<file path="src/rtl/muldiv_pkg.sv">
// Shared types and constants for the iterative RV32M/RV64M multiply/divide unit.
package muldiv_pkg;

  typedef enum logic [1:0] {
    S_IDLE = 2'd0,
    S_CALC = 2'd1,
    S_FIX  = 2'd2,
    S_DONE = 2'd3
  } state_e;

  localparam logic [2:0] F3_MUL    = 3'd0;
  localparam logic [2:0] F3_MULH   = 3'd1;
  localparam logic [2:0] F3_MULHSU = 3'd2;
  localparam logic [2:0] F3_MULHU  = 3'd3;
  localparam logic [2:0] F3_DIV    = 3'd4;
  localparam logic [2:0] F3_DIVU   = 3'd5;
  localparam logic [2:0] F3_REM    = 3'd6;
  localparam logic [2:0] F3_REMU   = 3'd7;

  // Number of CALC cycles needed to retire all XLEN operand bits.
  function automatic int iter_count(input int xlen, input int unroll);
    return xlen / unroll;
  endfunction

endpackage

</file>
<file path="src/rtl/muldiv_step.sv">
// One radix-2 iteration: shift-add multiply step or restoring-divide step.
module muldiv_step #(
  parameter int XLEN = 32
) (
  input  logic            div_i,
  input  logic [XLEN:0]   hi_i,
  input  logic [XLEN-1:0] lo_i,
  input  logic [XLEN-1:0] opnd_i,
  output logic [XLEN:0]   hi_o,
  output logic [XLEN-1:0] lo_o
);

  logic [XLEN:0] sum;
  logic [XLEN:0] shifted;
  logic [XLEN:0] diff;
  logic          ge;

  // NOTE: every always_comb output gets a default first so no path can infer a latch.
  always_comb begin
    sum     = lo_i[0] ? (hi_i + {1'b0, opnd_i}) : hi_i;
    shifted = {hi_i[XLEN-1:0], lo_i[XLEN-1]};
    diff    = shifted - {1'b0, opnd_i};
    ge      = (shifted >= {1'b0, opnd_i});
    hi_o    = {1'b0, sum[XLEN:1]};
    lo_o    = {sum[0], lo_i[XLEN-1:1]};
    if (div_i) begin
      hi_o = ge ? diff : shifted;
      lo_o = {lo_i[XLEN-2:0], ge};
    end
  end

endmodule

</file>
<file path="src/rtl/muldiv_unit.sv">
// Iterative multiply/divide unit; define MULDIV_FAST_MUL_EN for a single-cycle multiplier path.
module muldiv_unit
  import muldiv_pkg::*;
#(
  parameter int XLEN   = 32,
  parameter int UNROLL = 1
) (
  input  logic            clk,
  input  logic            rst,
  input  logic            in_valid,
  output logic            in_ready,
  input  logic [XLEN-1:0] a,
  input  logic [XLEN-1:0] b,
  input  logic [2:0]      funct3,
  input  logic            flush,
  output logic            out_valid,
  input  logic            out_ready,
  output logic [XLEN-1:0] result,
  output logic            busy
);

  localparam int ITER = iter_count(XLEN, UNROLL);
  localparam int CW   = $clog2(ITER + 1);
  localparam logic [XLEN-1:0] SMIN = {1'b1, {(XLEN-1){1'b0}}};

  state_e          state_q;
  logic [XLEN:0]   hi_q;
  logic [XLEN-1:0] lo_q;
  logic [XLEN-1:0] opnd_q;
  logic [XLEN-1:0] result_q;
  logic [2:0]      f3_q;
  logic            neg_q;
  logic [CW-1:0]   cnt_q;

  logic            a_neg, b_neg, sign_d, special;
  logic [XLEN-1:0] op_a, op_b, lo_init, opnd_init, special_res;

  // Operands become magnitudes; the sign is reapplied in FIX.
  always_comb begin
    a_neg = a[XLEN-1] && (funct3 == F3_MULH || funct3 == F3_MULHSU ||
                          funct3 == F3_DIV  || funct3 == F3_REM);
    b_neg = b[XLEN-1] && (funct3 == F3_MULH || funct3 == F3_DIV || funct3 == F3_REM);
    op_a        = a_neg ? -a : a;
    op_b        = b_neg ? -b : b;
    sign_d      = (funct3 == F3_REM) ? a_neg : (a_neg ^ b_neg);
    lo_init     = funct3[2] ? op_a : op_b;
    opnd_init   = funct3[2] ? op_b : op_a;
    special     = 1'b0;
    special_res = '0;
    if (funct3[2] && b == '0) begin
      special     = 1'b1;
      special_res = funct3[1] ? a : '1;
    end else if ((funct3 == F3_DIV || funct3 == F3_REM) && a == SMIN && b == '1) begin
      special     = 1'b1;
      special_res = funct3[1] ? '0 : SMIN;
    end
  end

  logic [XLEN:0]   hi_c [UNROLL+1];
  logic [XLEN-1:0] lo_c [UNROLL+1];

  assign hi_c[0] = hi_q;
  assign lo_c[0] = lo_q;

  for (genvar g = 0; g < UNROLL; g++) begin : g_step
    muldiv_step #(.XLEN(XLEN)) u_step (
      .div_i  (f3_q[2]),
      .hi_i   (hi_c[g]),
      .lo_i   (lo_c[g]),
      .opnd_i (opnd_q),
      .hi_o   (hi_c[g+1]),
      .lo_o   (lo_c[g+1])
    );
  end

  logic [2*XLEN-1:0] prod, prod_fix;
  logic [XLEN-1:0]   quo_fix, rem_fix, fix_res;

  // The full 2*XLEN product is negated so MULH* borrows correctly from the low half.
  always_comb begin
    prod     = {hi_q[XLEN-1:0], lo_q};
    prod_fix = neg_q ? -prod : prod;
    quo_fix  = neg_q ? -lo_q : lo_q;
    rem_fix  = neg_q ? -hi_q[XLEN-1:0] : hi_q[XLEN-1:0];
    fix_res  = rem_fix;
    case (f3_q)
      F3_MUL:                        fix_res = prod_fix[XLEN-1:0];
      F3_MULH, F3_MULHSU, F3_MULHU:  fix_res = prod_fix[2*XLEN-1:XLEN];
      F3_DIV, F3_DIVU:               fix_res = quo_fix;
      default:                       fix_res = rem_fix;
    endcase
  end

`ifdef MULDIV_FAST_MUL_EN
  logic [2*XLEN-1:0] fast_a, fast_b, fast_prod;
  logic [XLEN-1:0]   fast_res;

  always_comb begin
    fast_a    = {{XLEN{(funct3 != F3_MULHU) && a[XLEN-1]}}, a};
    fast_b    = {{XLEN{(funct3 == F3_MUL || funct3 == F3_MULH) && b[XLEN-1]}}, b};
    fast_prod = fast_a * fast_b;
    fast_res  = (funct3 == F3_MUL) ? fast_prod[XLEN-1:0] : fast_prod[2*XLEN-1:XLEN];
  end
`endif

  // NOTE: sequential state uses non-blocking assignments only, so every flop samples pre-edge values.
  always_ff @(posedge clk or posedge rst) begin
    if (rst) begin
      state_q  <= S_IDLE;
      hi_q     <= '0;
      lo_q     <= '0;
      opnd_q   <= '0;
      result_q <= '0;
      f3_q     <= '0;
      neg_q    <= 1'b0;
      cnt_q    <= '0;
    end else if (flush) begin
      state_q <= S_IDLE;
    end else begin
      case (state_q)
        S_IDLE: begin
          if (in_valid) begin
            f3_q   <= funct3;
            neg_q  <= sign_d;
            hi_q   <= '0;
            lo_q   <= lo_init;
            opnd_q <= opnd_init;
            cnt_q  <= CW'(ITER);
            if (special) begin
              result_q <= special_res;
              state_q  <= S_DONE;
            end
`ifdef MULDIV_FAST_MUL_EN
            else if (!funct3[2]) begin
              result_q <= fast_res;
              state_q  <= S_DONE;
            end
`endif
            else begin
              state_q <= S_CALC;
            end
          end
        end
        S_CALC: begin
          hi_q  <= hi_c[UNROLL];
          lo_q  <= lo_c[UNROLL];
          cnt_q <= cnt_q - CW'(1);
          if (cnt_q == CW'(1)) state_q <= S_FIX;
        end
        S_FIX: begin
          result_q <= fix_res;
          state_q  <= S_DONE;
        end
        S_DONE: begin
          if (out_ready) state_q <= S_IDLE;
        end
        default: state_q <= S_IDLE;
      endcase
    end
  end

  assign in_ready  = (state_q == S_IDLE);
  assign busy      = (state_q != S_IDLE);
  assign out_valid = (state_q == S_DONE);
  assign result    = result_q;

endmodule

</file>
<file path="config.mk">
export PLATFORM = asap7
export DESIGN_NAME = muldiv_unit
export DESIGN_NICKNAME = d
export VERILOG_FILES = /design/src/rtl/muldiv_pkg.sv /design/src/rtl/muldiv_step.sv /design/src/rtl/muldiv_unit.sv
export SDC_FILE = /design/constraint.sdc
export NUM_CORES = 1
export LEC_CHECK = 0
export BUFFER_PORTS_ARGS = -buffer_cell BUFx2_ASAP7_75t_R
export CAP_MARGIN = 20
export CORE_MARGIN = 1
export CORE_UTILIZATION = 40
export CORNER = TC
export DETAILED_ROUTE_END_ITERATION = 8
export GPL_TIMING_DRIVEN = 0
export PLACE_DENSITY = 0.59
export SLEW_MARGIN = 20
export SYNTH_ARGS = -nofsm -noshare
export SYNTH_HDL_FRONTEND = slang
export SYNTH_SLANG_ARGS = --single-unit
</file>
<file path="constraint.sdc">
# times in ps, capacitances in fF
create_clock -name clk -period 980 [get_ports clk]
set_input_delay 294 -clock clk [delete_from_list [all_inputs] [get_ports clk]]
set_output_delay 294 -clock clk [all_outputs]
set_load 5 [all_outputs]
</file>
* After elaboration in Yosys (flattened, before gate mapping) *
Index checks and enable logic that the tools add are counted.
W data, S select, Z words.

word-level totals
  register bits = 141
  input bits = 72
  output and inout port bits = 35
  word-level logic and storage cells = 96

operators by class
  $add $sub $neg = 8
  magnitude comparators = 1
  equal/unequal tests = 20
  muxes and demuxes = 34
  bitwise gates (word level) = 2
  reduce and logical (&&, ||, !) cells = 23

operator list
  cell                    count
  $mux W32                14
  $mux W33                4
  $neg A32 Y32            4
  $pmux W32 S2            2
  $pmux W32 S3            1
  $pmux W33 S2            1
  $eq A32 B32 Y1 const B  2
  $mux W64                1
  $neg A64 Y64            1
  $add A33 B32 Y33        1
  $ge A33 B32 Y1          1
  $sub A33 B32 Y33        1
  $logic_not A32 Y1       1
  $eq A3 B3 Y1 const B    4
  $pmux W6 S2             1
  $mux W2                 5
  $eq A3 B2 Y1 const B    3
  $reduce_and A3 Y1       3
  $pmux W2 S4             1
  $eq A3 B1 Y1 const B    2
  $eq A6 B1 Y1 const B    1
  $logic_or A1 B1 Y1      6
  $mux W6                 1
  $ne A3 B2 Y1 const B    2
  other kinds (16)        25

* Longest topological paths before layout *
Gate-level depths: netlist (run 1).

  word-level depth = 10
  mapped depth = 14
  depth with buffers taken out = 11

* Modules after synthesis *
Synthesis (run 1) repeated with hierarchy kept, for this count alone.

second synthesis, totals
  cells, all modules = 2393
  area, all modules = 289.603 sq um

by module, submodules not included
  module       times used  cells an instance  area an instance (sq um)
  muldiv_unit  1           1448               185.516
  muldiv_step  1           945                104.087

* Worst setup path before layout (run 1) *
No wires, ideal clock.

  kind = input-to-reg
  from = in a[4]
  to = reg result_q[29] (netlist: result[29])
  library setup time = 8.5 ps
  arrival time = 684.3 ps
  data required time = 971.5 ps
  slack = 287.2 ps
  stages on the path = 10
  cells stage by stage = OR5x1 > OR4x1 > OR4x1 > OR3x2 > OA31x2 > OA21x2 > OR3x1 > BUFx3 > OR4x1 > OA211x2

between the ends
  word-level cells in the longest chain between the ends = 8
  elaborated cells on any way between the ends = 12
  classes of those cells = 2 x eq/ne; 7 x mux; 3 x reduce/logical

RTL lines
  item                                   line                text
  from (decl)                            muldiv_unit.sv:12   input logic [XLEN-1:0] a,
  $eq A32 B32 Y1 (*)                     muldiv_unit.sv:53   end else if ((funct3 == F3_DIV || funct3 == F3_REM) && a == SMIN && b == '1) begin
  $logic_and A1 B1 Y1 (*) (2 in series)  muldiv_unit.sv:53
  $mux W32                               muldiv_unit.sv:53
  $mux W32                               muldiv_unit.sv:50   if (funct3[2] && b == '0) begin
  $mux W32                               muldiv_unit.sv:129  if (special) begin
  $mux W32                               muldiv_unit.sv:122  if (in_valid) begin
  $pmux W32 S2                           muldiv_unit.sv:120  case (state_q)
  to (signal assigned)                   muldiv_unit.sv:130  result_q <= special_res;
  to (signal assigned)                   muldiv_unit.sv:151  result_q <= fix_res;
  to (decl)                              muldiv_unit.sv:30   logic [XLEN-1:0] result_q;

Mark *: on every way between the ends. The rest lies on a longest branch, timed or not. The select of a mux whose other input is x is not followed.
A chain may end at the register's enable or synchronous reset.

* Worst setup path after layout (run 1) *
  from = in a[3]
  to = reg result_q[29] (netlist: result[29])

Same word-level chain as after synthesis.

==> results of run 1 <==
## worst max-delay path, stage by stage
cell     delay, ps
BUFx2           21
OR5x1           61
OR4x1           58
OR4x1           64
OR3x2           56
OA31x2          35
OA21x2          30
OR3x1           30
BUFx3           30
OR4x1           45
OA211x2         39
## synthesized netlist by cell type, types with 19 or more instances
cell type | count | share of area
OR4x1 | 24 | 0.0087
AO22x1 | 19 | 0.0089
MAJx2 | 38 | 0.018
BUFx2 | 190 | 0.049
AO21x1 | 229 | 0.071
INVx1 | 162 | 0.025
OA21x2 | 176 | 0.064
XNOR2x2 | 204 | 0.12
DFFASRHQNx1 | 141 | 0.19
AOI21x1 | 36 | 0.015
NOR2x1 | 42 | 0.013
AND4x1 | 66 | 0.024
NAND2x1 | 134 | 0.042
AO221x1 | 45 | 0.023
OA211x2 | 121 | 0.050
OR3x1 | 92 | 0.029
XOR2x2 | 54 | 0.031
OAI21x1 | 44 | 0.018
OR2x2 | 68 | 0.021
AND3x1 | 83 | 0.026
AND2x2 | 161 | 0.050
## worst min path at each step
stage	from	slack [ps]	endpoint
after floorplan	result[15]$_DFFE_PP0P_	56	result[15]$_DFFE_PP0P_
after global placement	result[6]$_DFFE_PP0P_	58	result[6]$_DFFE_PP0P_
after detailed placement	result[6]$_DFFE_PP0P_	58	result[6]$_DFFE_PP0P_
after CTS	result[6]$_DFFE_PP0P_	58	result[6]$_DFFE_PP0P_
after global routing	result[6]$_DFFE_PP0P_	61	result[6]$_DFFE_PP0P_
final	result[6]$_DFFE_PP0P_	57	result[6]$_DFFE_PP0P_
## through the flow
stage | setup slack [ps] | hold WS, ps | area (um2)
finish | 281.0 | 57.49 | 310.7
detailed placement | 211.4 | 58.16 | 302.9
global placement | 128.0 | 57.94 | 301.6
CTS | 295.5 | 57.75 | 310.7
floorplan | 287.2 | 56.03 | 286.9
global route | 282.1 | 61.15 | 310.7
## cell families (layout without fill, tap and decap cells)
kind of cell / after synthesis / count (layout)
compound gates: 796 / 796
simple gates: 717 / 717
xor+xnor: 258 / 258
buf+inv: 354 / 494
flops: 141 / 141
other cells: 1 / 141
fa+ha+maj: 40 / 40
## report_power, final
group	switching (uW)	internal, uW
Combinational	864	801
Clock	99.6	128
Sequential	52.1	235
## sequential cells by signal (all words and copies together) (netlist names)
name	count
opnd_q	32
hi_q	33
f3_q	3
neg_q	1
result	32
state_q	2
lo_q	32
cnt_q	6
## placed cells by master (no fill, tap or decap), drive strengths merged, types with 54 or more instances in the layout
master / Yosys / layout
AND4: 66 / 66
INV: 162 / 172
AND2: 161 / 161
OR2: 68 / 68
TIEHI: 1 / 141
BUF: 192 / 318
OA211: 121 / 121
OA21: 176 / 176
OR3: 93 / 93
XNOR2: 204 / 204
XOR2: 54 / 54
AO21: 229 / 229
DFFASRHQN: 141 / 141
AND3: 83 / 83
NAND2: 134 / 134
## routing by layer
layer | up-vias | share of wire
M5 | 4 | 0.034
M2 | 14550 | 0.36
M1 | 8683 | -
M7 | - | 0
M3 | 2253 | 0.47
M4 | 280 | 0.13
M6 | 0 | 0.00010
## cell type report
type	count	area, um2	area share
well taps	243	7.086	0.02281
multi-input cells	1811	206.1	0.6633
repair buffers	108	8.850	0.02848
clock inverters	14	2.362	0.007602
plain buffers	192	14.08	0.04533
inverters	162	7.130	0.02295
tie cells	141	6.167	0.01985
clock buffers	18	5.482	0.01764
flip-flops and latches	141	53.45	0.1720
==> results.json, run 1 <==
{
  "fin_total_pwr_uw": 2179,
  "finalHoldViolations": 0,
  "m2Wirelength_um": 3634,
  "grtUsagem4": 0.05357,
  "critPathCapture": "result[29]$_DFFE_PP0P_",
  "finalCriticalPeriod_ps": 699.0,
  "grt_usage": 0.1459,
  "syn_area_per_cell_um2": 0.1217,
  "core_um2": 693.0,
  "vias": 25770,
  "nNetsFinal": 2648,
  "ff2ff_path_depth": 14,
  "m4WireLength_um": 1332,
  "worstSetupEndpointType": "flip-flop",
  "final_core_util": 0.4483,
  "slew_viol_final": 0,
  "relSlewSlack": 0.6746,
  "drive_above_1_share": 0.4782,
  "die_area_um2": 811.9,
  "grt_first_pass_wirelength_um": 13960,
  "clk_path_buf_depth": 2,
  "rsz0062_at_grt": "no",
  "r2r_setup_slack_ps": 387,
  "grt_pass1_vias": 21570,
  "synth_compound_area_frac": 0.3316,
  "fillCellCount": 3672,
  "synth-seq-cells": 141,
  "synth_flop_cell": "DFFASRHQNx1",
  "ys_async_sr_fraction": 1.000,
  "drt-initial-drc-count": 661,
  "worst_pin_slew_ps": 104.1,
  "dp_cells": 2798,
  "cts.clk_slew.worst_paths_ps": 17,
  "power.leakage_uw": 0.2525,
  "grt.m2_usage": 0.3369,
  "drt-total-wl_um": 10030,
  "cts_max_level": 4,
  "drtPass1Iterations": 4,
  "cts_root_buf": "BUFx8",
  "power.density_mw_per_mm2": 7015,
  "area_growth_syn_to_layout_pct": 10.67,
  "ctsHoldBuffers": 0,
  "r2r-start": "opnd_q[0]$_DFFE_PP0P_",
  "fin_tns_setup_ps": 0,
  "use_m3": 0.2877,
  "timing.rr.end": "hi_q[1]$_DFFE_PP0P_",
  "io_pins": 107,
  "arrival_ps": 770,
  "synth_area_um2": 280.8,
  "cts_inserted_buffers": 17,
  "grt-ovfl-total": 0,
  "fin_skew_ps": 8.205,
  "hold_path_class": "reg -> reg",
  "start_util": 0.4051,
  "drc": 0,
  "cts_resized": 0,
  "fp.dieW_um": 28.49,
  "rows": 97,
  "cp-start-kind": "primary input",
  "crit_path_max_fanout": 9,
  "place.gp.congestion": 0.6854,
  "min_path_cells": 1,
  "busiest_layer": "M2",
  "final.period_utilization": 0.7132,
  "synth-simple-area-share": 0.2359,
  "io_buffer_count": 105,
  "synthDistinctLibCells": 42,
  "fin_cells": 2830,
  "ys_seq_area_frac": 0.1904,
  "ant_nets": 0,
  "fmax_mhz": 1431,
  "outcome": "finished clean",
  "yosysWarnings": 1,
  "finalSetupViolCount": 0,
  "synth_xor_area_frac": 0.1474,
  "synth_comb_area_leader": "compound AO/OA/AOI/OAI gates",
  "wl_per_cell_um": 3.544,
  "fp.dieH_um": 28.49,
  "diodes": 0,
  "vdd_drop_max_mv": 3.071,
  "synth_fa_ha_area_frac": 0.01921,
  "synthCells": 2307,
  "worstSetupPathType": "in -> reg",
  "maxCapViolCount": 0,
  "worstPathRequired_ps": 1051,
  "wl_m3_um": 4719,
  "cts_tree": "built",
  "dp_hpwl_um": 8176,
  "crit_path_start": "a[3]",
  "cts_setup_buffers": 0,
  "insertion_delay_ps": 85,
  "viasPerCell": 9.106,
  "grt_max_degree": 44,
  "clock_sinks": 141
}
Power figures use the tool's default switching activity.
==> run 2, diff against run 1 <==
Settings changed: ABC_AREA from default to 1.
Clock period 980 ps to 730 ps, I/O delays scaled along.
==> run 2 against run 1 <==
Effect of this change:
- power grew 81%
- non-clock buffer count shrank 45
- routed wire length grew 2.8%
- sequential share of layout area shrank 1.2 points
- clock skew grew 1.1 ps
- core utilization shrank 0.34 points
- worst setup slack lost 110 ps
==> results.json, run 2 <==
{
  "outcome": "finished clean",
  "cts_setup_buffers": 0,
  "fin_skew_ps": 9.338,
  "yosys-top-cells-count": "344 x NAND2x1, 325 x INVx1, 276 x NOR2x1",
  "hold_path_class": "reg -> reg",
  "drtPass1Iterations": 4,
  "io_buffer_count": 105,
  "rows": 101,
  "r2r_setup_slack_ps": 206,
  "drc": 0,
  "insertion_delay_ps": 86,
  "multi_input_area_um2": 224.6,
  "grt_first_pass_wirelength_um": 14500,
  "worstPathCellList": "BUFx2 -> NOR2x2 -> NAND2x2 -> NOR3x2 -> NAND3x2 -> NOR2x1 -> NAND2x1 -> OR3x1 -> NAND2x1 -> OAI21x1 -> INVx2 -> BUFx6f -> BUFx6f -> NAND2x1 -> OAI21x1",
  "p_sw_frac": 0.5483,
  "crit_path_max_fanout": 10,
  "fillCellCount": 4056,
  "cp_common_cell": "NAND2x1",
  "finalCriticalPeriod_ps": 563.8,
  "m2Wirelength_um": 3524,
  "slew_viol_final": 0,
  "r2r-start": "lo_q[31]$_DFFE_PP0P_",
  "clk_path_buf_depth": 2,
  "die_area_um2": 875.8,
  "worstSetupPathType": "in -> reg",
  "finalHoldViolations": 0,
  "synth.most_common_cell": "NAND2x1",
  "grt_max_degree": 46,
  "netlist_top_cells_area": "DFFASRHQNx1 18%, NAND2x1 9.9%, OAI21x1 9.8%, AOI21x1 8.7%, NOR2x1 7.9%",
  "ctsHoldBuffers": 0,
  "cts_inserted_buffers": 17,
  "grt_usage": 0.1408,
  "rsz0062_at_grt": "no",
  "fp.dieH_um": 29.59,
  "cp-start-kind": "primary input",
  "worstPathRequired_ps": 790,
  "ant_nets": 0,
  "wl_per_cell_um": 3.162,
  "syn_area_per_cell_um2": 0.1117,
  "m4WireLength_um": 1130,
  "power.density_mw_per_mm2": 11810,
  "yosysTopAreaCell": "DFFASRHQNx1",
  "largest_reg_flops": 33,
  "vdd_drop_max_mv": 3.031,
  "seqCellArea_um2": 53.45,
  "ys_async_sr_fraction": 1.000,
  "worst_pin_slew_ps": 141.8,
  "hold-worst-slack_ps": 68.85,
  "ff2ff_path_depth": 13,
  "final_cell_mix": "344 x NAND2x1, 324 x INVx1, 276 x NOR2x1",
  "synth_area_um2": 304.6,
  "p_clk_frac": 0.076,
  "timing.rr.end": "hi_q[29]$_DFFE_PP0P_",
  "synth_comb_area_leader": "compound AO/OA/AOI/OAI gates",
  "start_util": 0.4056,
  "drt-initial-drc-count": 435,
  "top_register": "hi_q",
  "place.gp.congestion": 0.6552,
  "fmax_mhz": 1774,
  "synth_xor_area_frac": 0.1007,
  "critPathCapture": "result[19]$_DFFE_PP0P_",
  "ys_seq_area_frac": 0.1755,
  "vias": 26080,
  "drive_above_1_share": 0.2590,
  "nNetsFinal": 3069,
  "switching_power_uw": 2165,
  "synth_top_area_share": 0.1755,
  "cts_root_buf": "BUFx8",
  "p_int_uw": 1783,
  "final.period_utilization": 0.7724,
  "grt-ovfl-total": 0,
  "synth-seq-cells": 141,
  "dp_hpwl_um": 8741,
  "crit_path_start": "a[1]",
  "cts_tree": "built",
  "cts_resized": 0,
  "clock_sinks": 141,
  "cts.clk_slew.worst_paths_ps": 13,
  "core_um2": 751.0,
  "diodes": 0,
  "relSlewSlack": 0.5569,
  "final_common_cell": "NAND2x1",
  "seqPwrFrac": 0.123,
  "fp.dieW_um": 29.59,
  "p_comb_frac": 0.801,
  "synth_flop_cell": "DFFASRHQNx1",
  "arrival_ps": 624,
  "wl_m3_um": 5344,
  "synthCells": 2728,
  "io_pins": 107,
  "yosysWarnings": 1,
  "maxCapViolCount": 0,
  "cts_max_level": 4,
  "crit_path_top_delay_cell": "OAI21x1",
  "grt_pass1_vias": 23030,
  "synth-simple-area-share": 0.3071,
  "fin_total_pwr_uw": 3948,
  "viasPerCell": 7.999,
  "synth_fa_ha_area_frac": 0.005218,
  "power.leakage_uw": 0.2545,
  "finalSetupViolCount": 0,
  "drt-total-wl_um": 10310,
  "area_growth_syn_to_layout_pct": 9.712,
  "cp_slowest_stage_delay_ps": 55,
  "worstSetupEndpointType": "flip-flop",
  "synthDistinctLibCells": 48,
  "synth_compound_area_frac": 0.3245
}
-- run 2: changes by cell type after synthesis, moves of 68 or more --
| cell | before | now |
|---|---|---|
| NOR2x1 | 42 | 276 |
| OAI21x1 | 44 | 255 |
| NAND2x1 | 134 | 344 |
| AOI21x1 | 36 | 226 |
| INVx1 | 162 | 325 |
| XNOR2x2 | 204 | 59 |
| OA211x2 | 121 | 18 |
| OA21x2 | 176 | 78 |
| BUFx2 | 190 | 111 |
| XOR2x2 | 54 | 130 |
| OR3x1 | 92 | 24 |
-- run 2: critical path, delay by kind of cell --
kind	cells	cell delay (ps)
AOI/OAI and AO/OA	2	69
buffers and inverters	4	103
and+or+nand+nor	9	211
-- run 2: area by class of cell --
cell class / instances / area share
Clock inverter: 10 / 0.003534
Multi-Input combinational cell: 2106 / 0.6722
Buffer: 147 / 0.03517
Tie cell: 141 / 0.01846
Inverter: 333 / 0.04420
Sequential cell: 141 / 0.1599
Timing Repair Buffer: 108 / 0.02648
Tap cell: 253 / 0.02208
Clock buffer: 22 / 0.01798
-- run 2: through the flow --
step | setup TNS, ps | instance area, um2 | setup WS, ps | utilization | std cells
global placement | -3874 | 325.7 | -47.51 | 0.4337 | 3226
CTS | 0 | 334.2 | 167.3 | 0.4450 | 3261
finish | 0 | 334.2 | 166.2 | 0.4450 | 3261
detailed placement | 0 | 327.0 | 76.92 | 0.4354 | 3229
floorplan | 0 | 310.7 | 129.7 | - | 2868
global route | 0 | 334.2 | 156.5 | 0.4450 | 3261
-- run 2: kinds of logic after synthesis --
logic type | after synthesis
simple gates | 1000
compound gates | 904
buf+inv | 480
xor+xnor | 191
flops | 141
fa+ha+maj | 11
other cells | 1
-- run 2: worst min-delay path by stage --
stage                              start                   end  slack [ps]  cells past startpoint
floorplan            lo_q[9]$_DFFE_PP0P_   lo_q[9]$_DFFE_PP0P_          64                      1
CTS                 cnt_q[3]$_DFFE_PP0P_  cnt_q[3]$_DFFE_PP0P_          69                      1
global placement    cnt_q[3]$_DFFE_PP0P_  cnt_q[3]$_DFFE_PP0P_          69                      1
detailed placement  cnt_q[3]$_DFFE_PP0P_  cnt_q[3]$_DFFE_PP0P_          69                      1
finish              cnt_q[3]$_DFFE_PP0P_  cnt_q[3]$_DFFE_PP0P_          69                      1
global route        cnt_q[3]$_DFFE_PP0P_  cnt_q[3]$_DFFE_PP0P_          71                      1
-- run 2: power by group through the flow --
stage | Combinational [uW] | Clock [uW] | Sequential, uW
after CTS | 3130 | 302 | 483
after floorplan | 2660 | 0 | 453
after global routing | 3260 | 310 | 491
after global placement | 3100 | 0 | 487
final | 3160 | 300 | 487
after detailed placement | 3110 | 0 | 488
-- run 2: per-layer routing --
metal  GRT usage  share of wire
M2        0.3013           0.34
M3        0.3091           0.52
M4       0.03870           0.11
M5       0.03161          0.030
M6             0        0.00019
M7             0              0
==> run 3, diff against run 2 <==
Clock period 730 ps to 530 ps, I/O delays scaled along.
==> run 3 against run 2 <==
Effect of this change:
- die area unchanged
- worst setup slack worse by 140 ps
- critical path type unchanged
- sequential share of layout area about the same
- routed wire length down 0.88%
- clock skew down 1.5 ps
==> results.json, run 3 (synthesis gave the netlist of run 2 again) <==
{
  "outcome": "finished clean",
  "vias": 25650,
  "arrival_ps": 567,
  "cts_max_level": 4,
  "ctsHoldBuffers": 0,
  "cp_slowest_stage_delay_ps": 56,
  "worstPathCellList": "BUFx2 -> NOR2x2 -> NAND2x2 -> NOR3x2 -> NAND3x2 -> NOR2x1 -> NAND2x1 -> OR3x1 -> NAND2x1 -> OAI21x1 -> INVx2 -> BUFx6f -> BUFx6f -> NAND2x1 -> OAI21x1",
  "m2Wirelength_um": 3514,
  "drt-total-wl_um": 10220,
  "wl_per_cell_um": 3.136,
  "hold_path_class": "reg -> reg",
  "drive_above_1_share": 0.2588,
  "top_layer": "M7",
  "switching_power_uw": 2966,
  "worst_pin_slew_ps": 137.9,
  "worstSetupEndpointType": "flip-flop",
  "wl_m3_um": 5263,
  "dp_hpwl_um": 8693,
  "fp.dieW_um": 29.59,
  "grt_pass1_vias": 22840,
  "clk_path_buf_depth": 2,
  "start_util": 0.4056,
  "io_buffer_count": 105,
  "cts_inserted_buffers": 17,
  "m4WireLength_um": 1121,
  "area_growth_syn_to_layout_pct": 9.607,
  "slew_viol_final": 0,
  "grt_usage": 0.1405,
  "clock_sinks": 141,
  "fp.dieH_um": 29.59,
  "finalSetupViolCount": 0,
  "cts.clk_slew.worst_paths_ps": 13,
  "core_um2": 751.0,
  "finalHoldViolations": 0,
  "finalCriticalPeriod_ps": 508.6,
  "final.period_utilization": 0.9597,
  "insertion_delay_ps": 85,
  "viasPerCell": 7.871,
  "crit_path_max_fanout": 10,
  "final_cell_mix": "344 x NAND2x1, 323 x INVx1, 276 x NOR2x1",
  "place.gp.congestion": 0.6622,
  "worstPathRequired_ps": 588,
  "stdcell_area_um2": 333.9,
  "grt_first_pass_wirelength_um": 14460,
  "top_register": "hi_q",
  "place_area_um2": 326.7,
  "drt-initial-drc-count": 428,
  "p_comb_frac": 0.800,
  "die_area_um2": 875.8,
  "largest_reg_flops": 33,
  "cts_root_buf": "BUFx8",
  "drc": 0,
  "rsz0062_at_grt": "no",
  "fmax_mhz": 1966,
  "vdd_drop_max_mv": 4.787,
  "power.density_mw_per_mm2": 16240,
  "nNetsFinal": 3068,
  "drtPass1Iterations": 4,
  "final_common_cell": "NAND2x1",
  "crit_path_top_delay_cell": "OAI21x1",
  "final_core_util": 0.4445,
  "seqPwrFrac": 0.124,
  "fin_skew_ps": 7.846,
  "grt_max_degree": 53,
  "p_int_uw": 2455,
  "diodes": 0,
  "maxCapViolCount": 0,
  "ant_nets": 0,
  "hold-worst-slack_ps": 69.48,
  "fin_tns_setup_ps": 0,
  "relSlewSlack": 0.5690,
  "rows": 101,
  "cp_common_cell": "NAND2x1",
  "cts_tree": "built",
  "worstSetupPathType": "in -> reg",
  "p_clk_frac": 0.076,
  "grt-ovfl-total": 0,
  "power.leakage_uw": 0.2541,
  "p_sw_frac": 0.5471,
  "cp-start-kind": "primary input",
  "io_pins": 107
}
-- run 3: cell type report --
type / count / area (um2)
plain buffers: 147 / 11.75
clock buffers: 21 / 5.963
clock inverters: 10 / 1.196
fillers: 4066 / 417.2
inverters: 333 / 14.80
multi-input cells: 2106 / 224.6
flip-flops and latches: 141 / 53.45
well taps: 253 / 7.377
tie cells: 141 / 6.167
repair buffers: 107 / 8.529
-- run 3: path summary, 6_finish.rpt --
kind                                       from                     end  slack (ps)  depth (start not counted)
max in group asynchronous                   rst     hi_q[3]$_DFFE_PP0P_         305                          3
max                                        a[1]  result[19]$_DFFE_PP0P_          21                         15
max reg2reg                lo_q[31]$_DFFE_PP0P_    hi_q[27]$_DFFE_PP0P_          32                         13
min                        cnt_q[3]$_DFFE_PP0P_    cnt_q[3]$_DFFE_PP0P_          69                          1
min reg2reg                cnt_q[3]$_DFFE_PP0P_    cnt_q[3]$_DFFE_PP0P_          69                          1
min in group asynchronous                   rst  opnd_q[26]$_DFFE_PP0P_          95                          2
-- run 3: critical path, delay by kind of cell --
family / cells / cell delay (ps)
buf+inv: 4 / 103
compound gates: 2 / 70
simple gates: 9 / 212
-- run 3: what timing repair did --
| action | in CTS | in global routing |
|---|---|---|
| setup buffers | 0 | 0 |
| resized for setup | 0 | 1 |
| setup endpoints to repair | 0 | 9 |
-- run 3: routing by layer --
layer  up-vias  track usage
M7           -            0
M6           2            0
M5           4      0.03253
M4         205      0.03927
M3        1731       0.3049
M2       14350       0.3032
M1        9359            -
-- run 3: power by group through the flow --
stage	combinational, uW	clock, uW	sequential (uW)
after CTS	4300	414	665
after global routing	4490	427	678
after detailed placement	4290	0	671
after global placement	4270	0	670
final	4340	411	672
after floorplan	3660	0	623
-- run 3: per-stage QoR --
| stage | cells | power, uW | setup slack (ps) |
|---|---|---|---|
| 2_1_floorplan | 2868 | 4284 | 63.93 |
| 3_3_place_gp | 3226 | 4936 | -56.99 |
| 3_5_place_dp | 3228 | 4958 | -57.42 |
| 4_1_cts | 3259 | 5382 | 16.92 |
| 5_1_grt | 3259 | 5594 | 16.94 |
| 6_report | 3259 | 5421 | 21.37 |
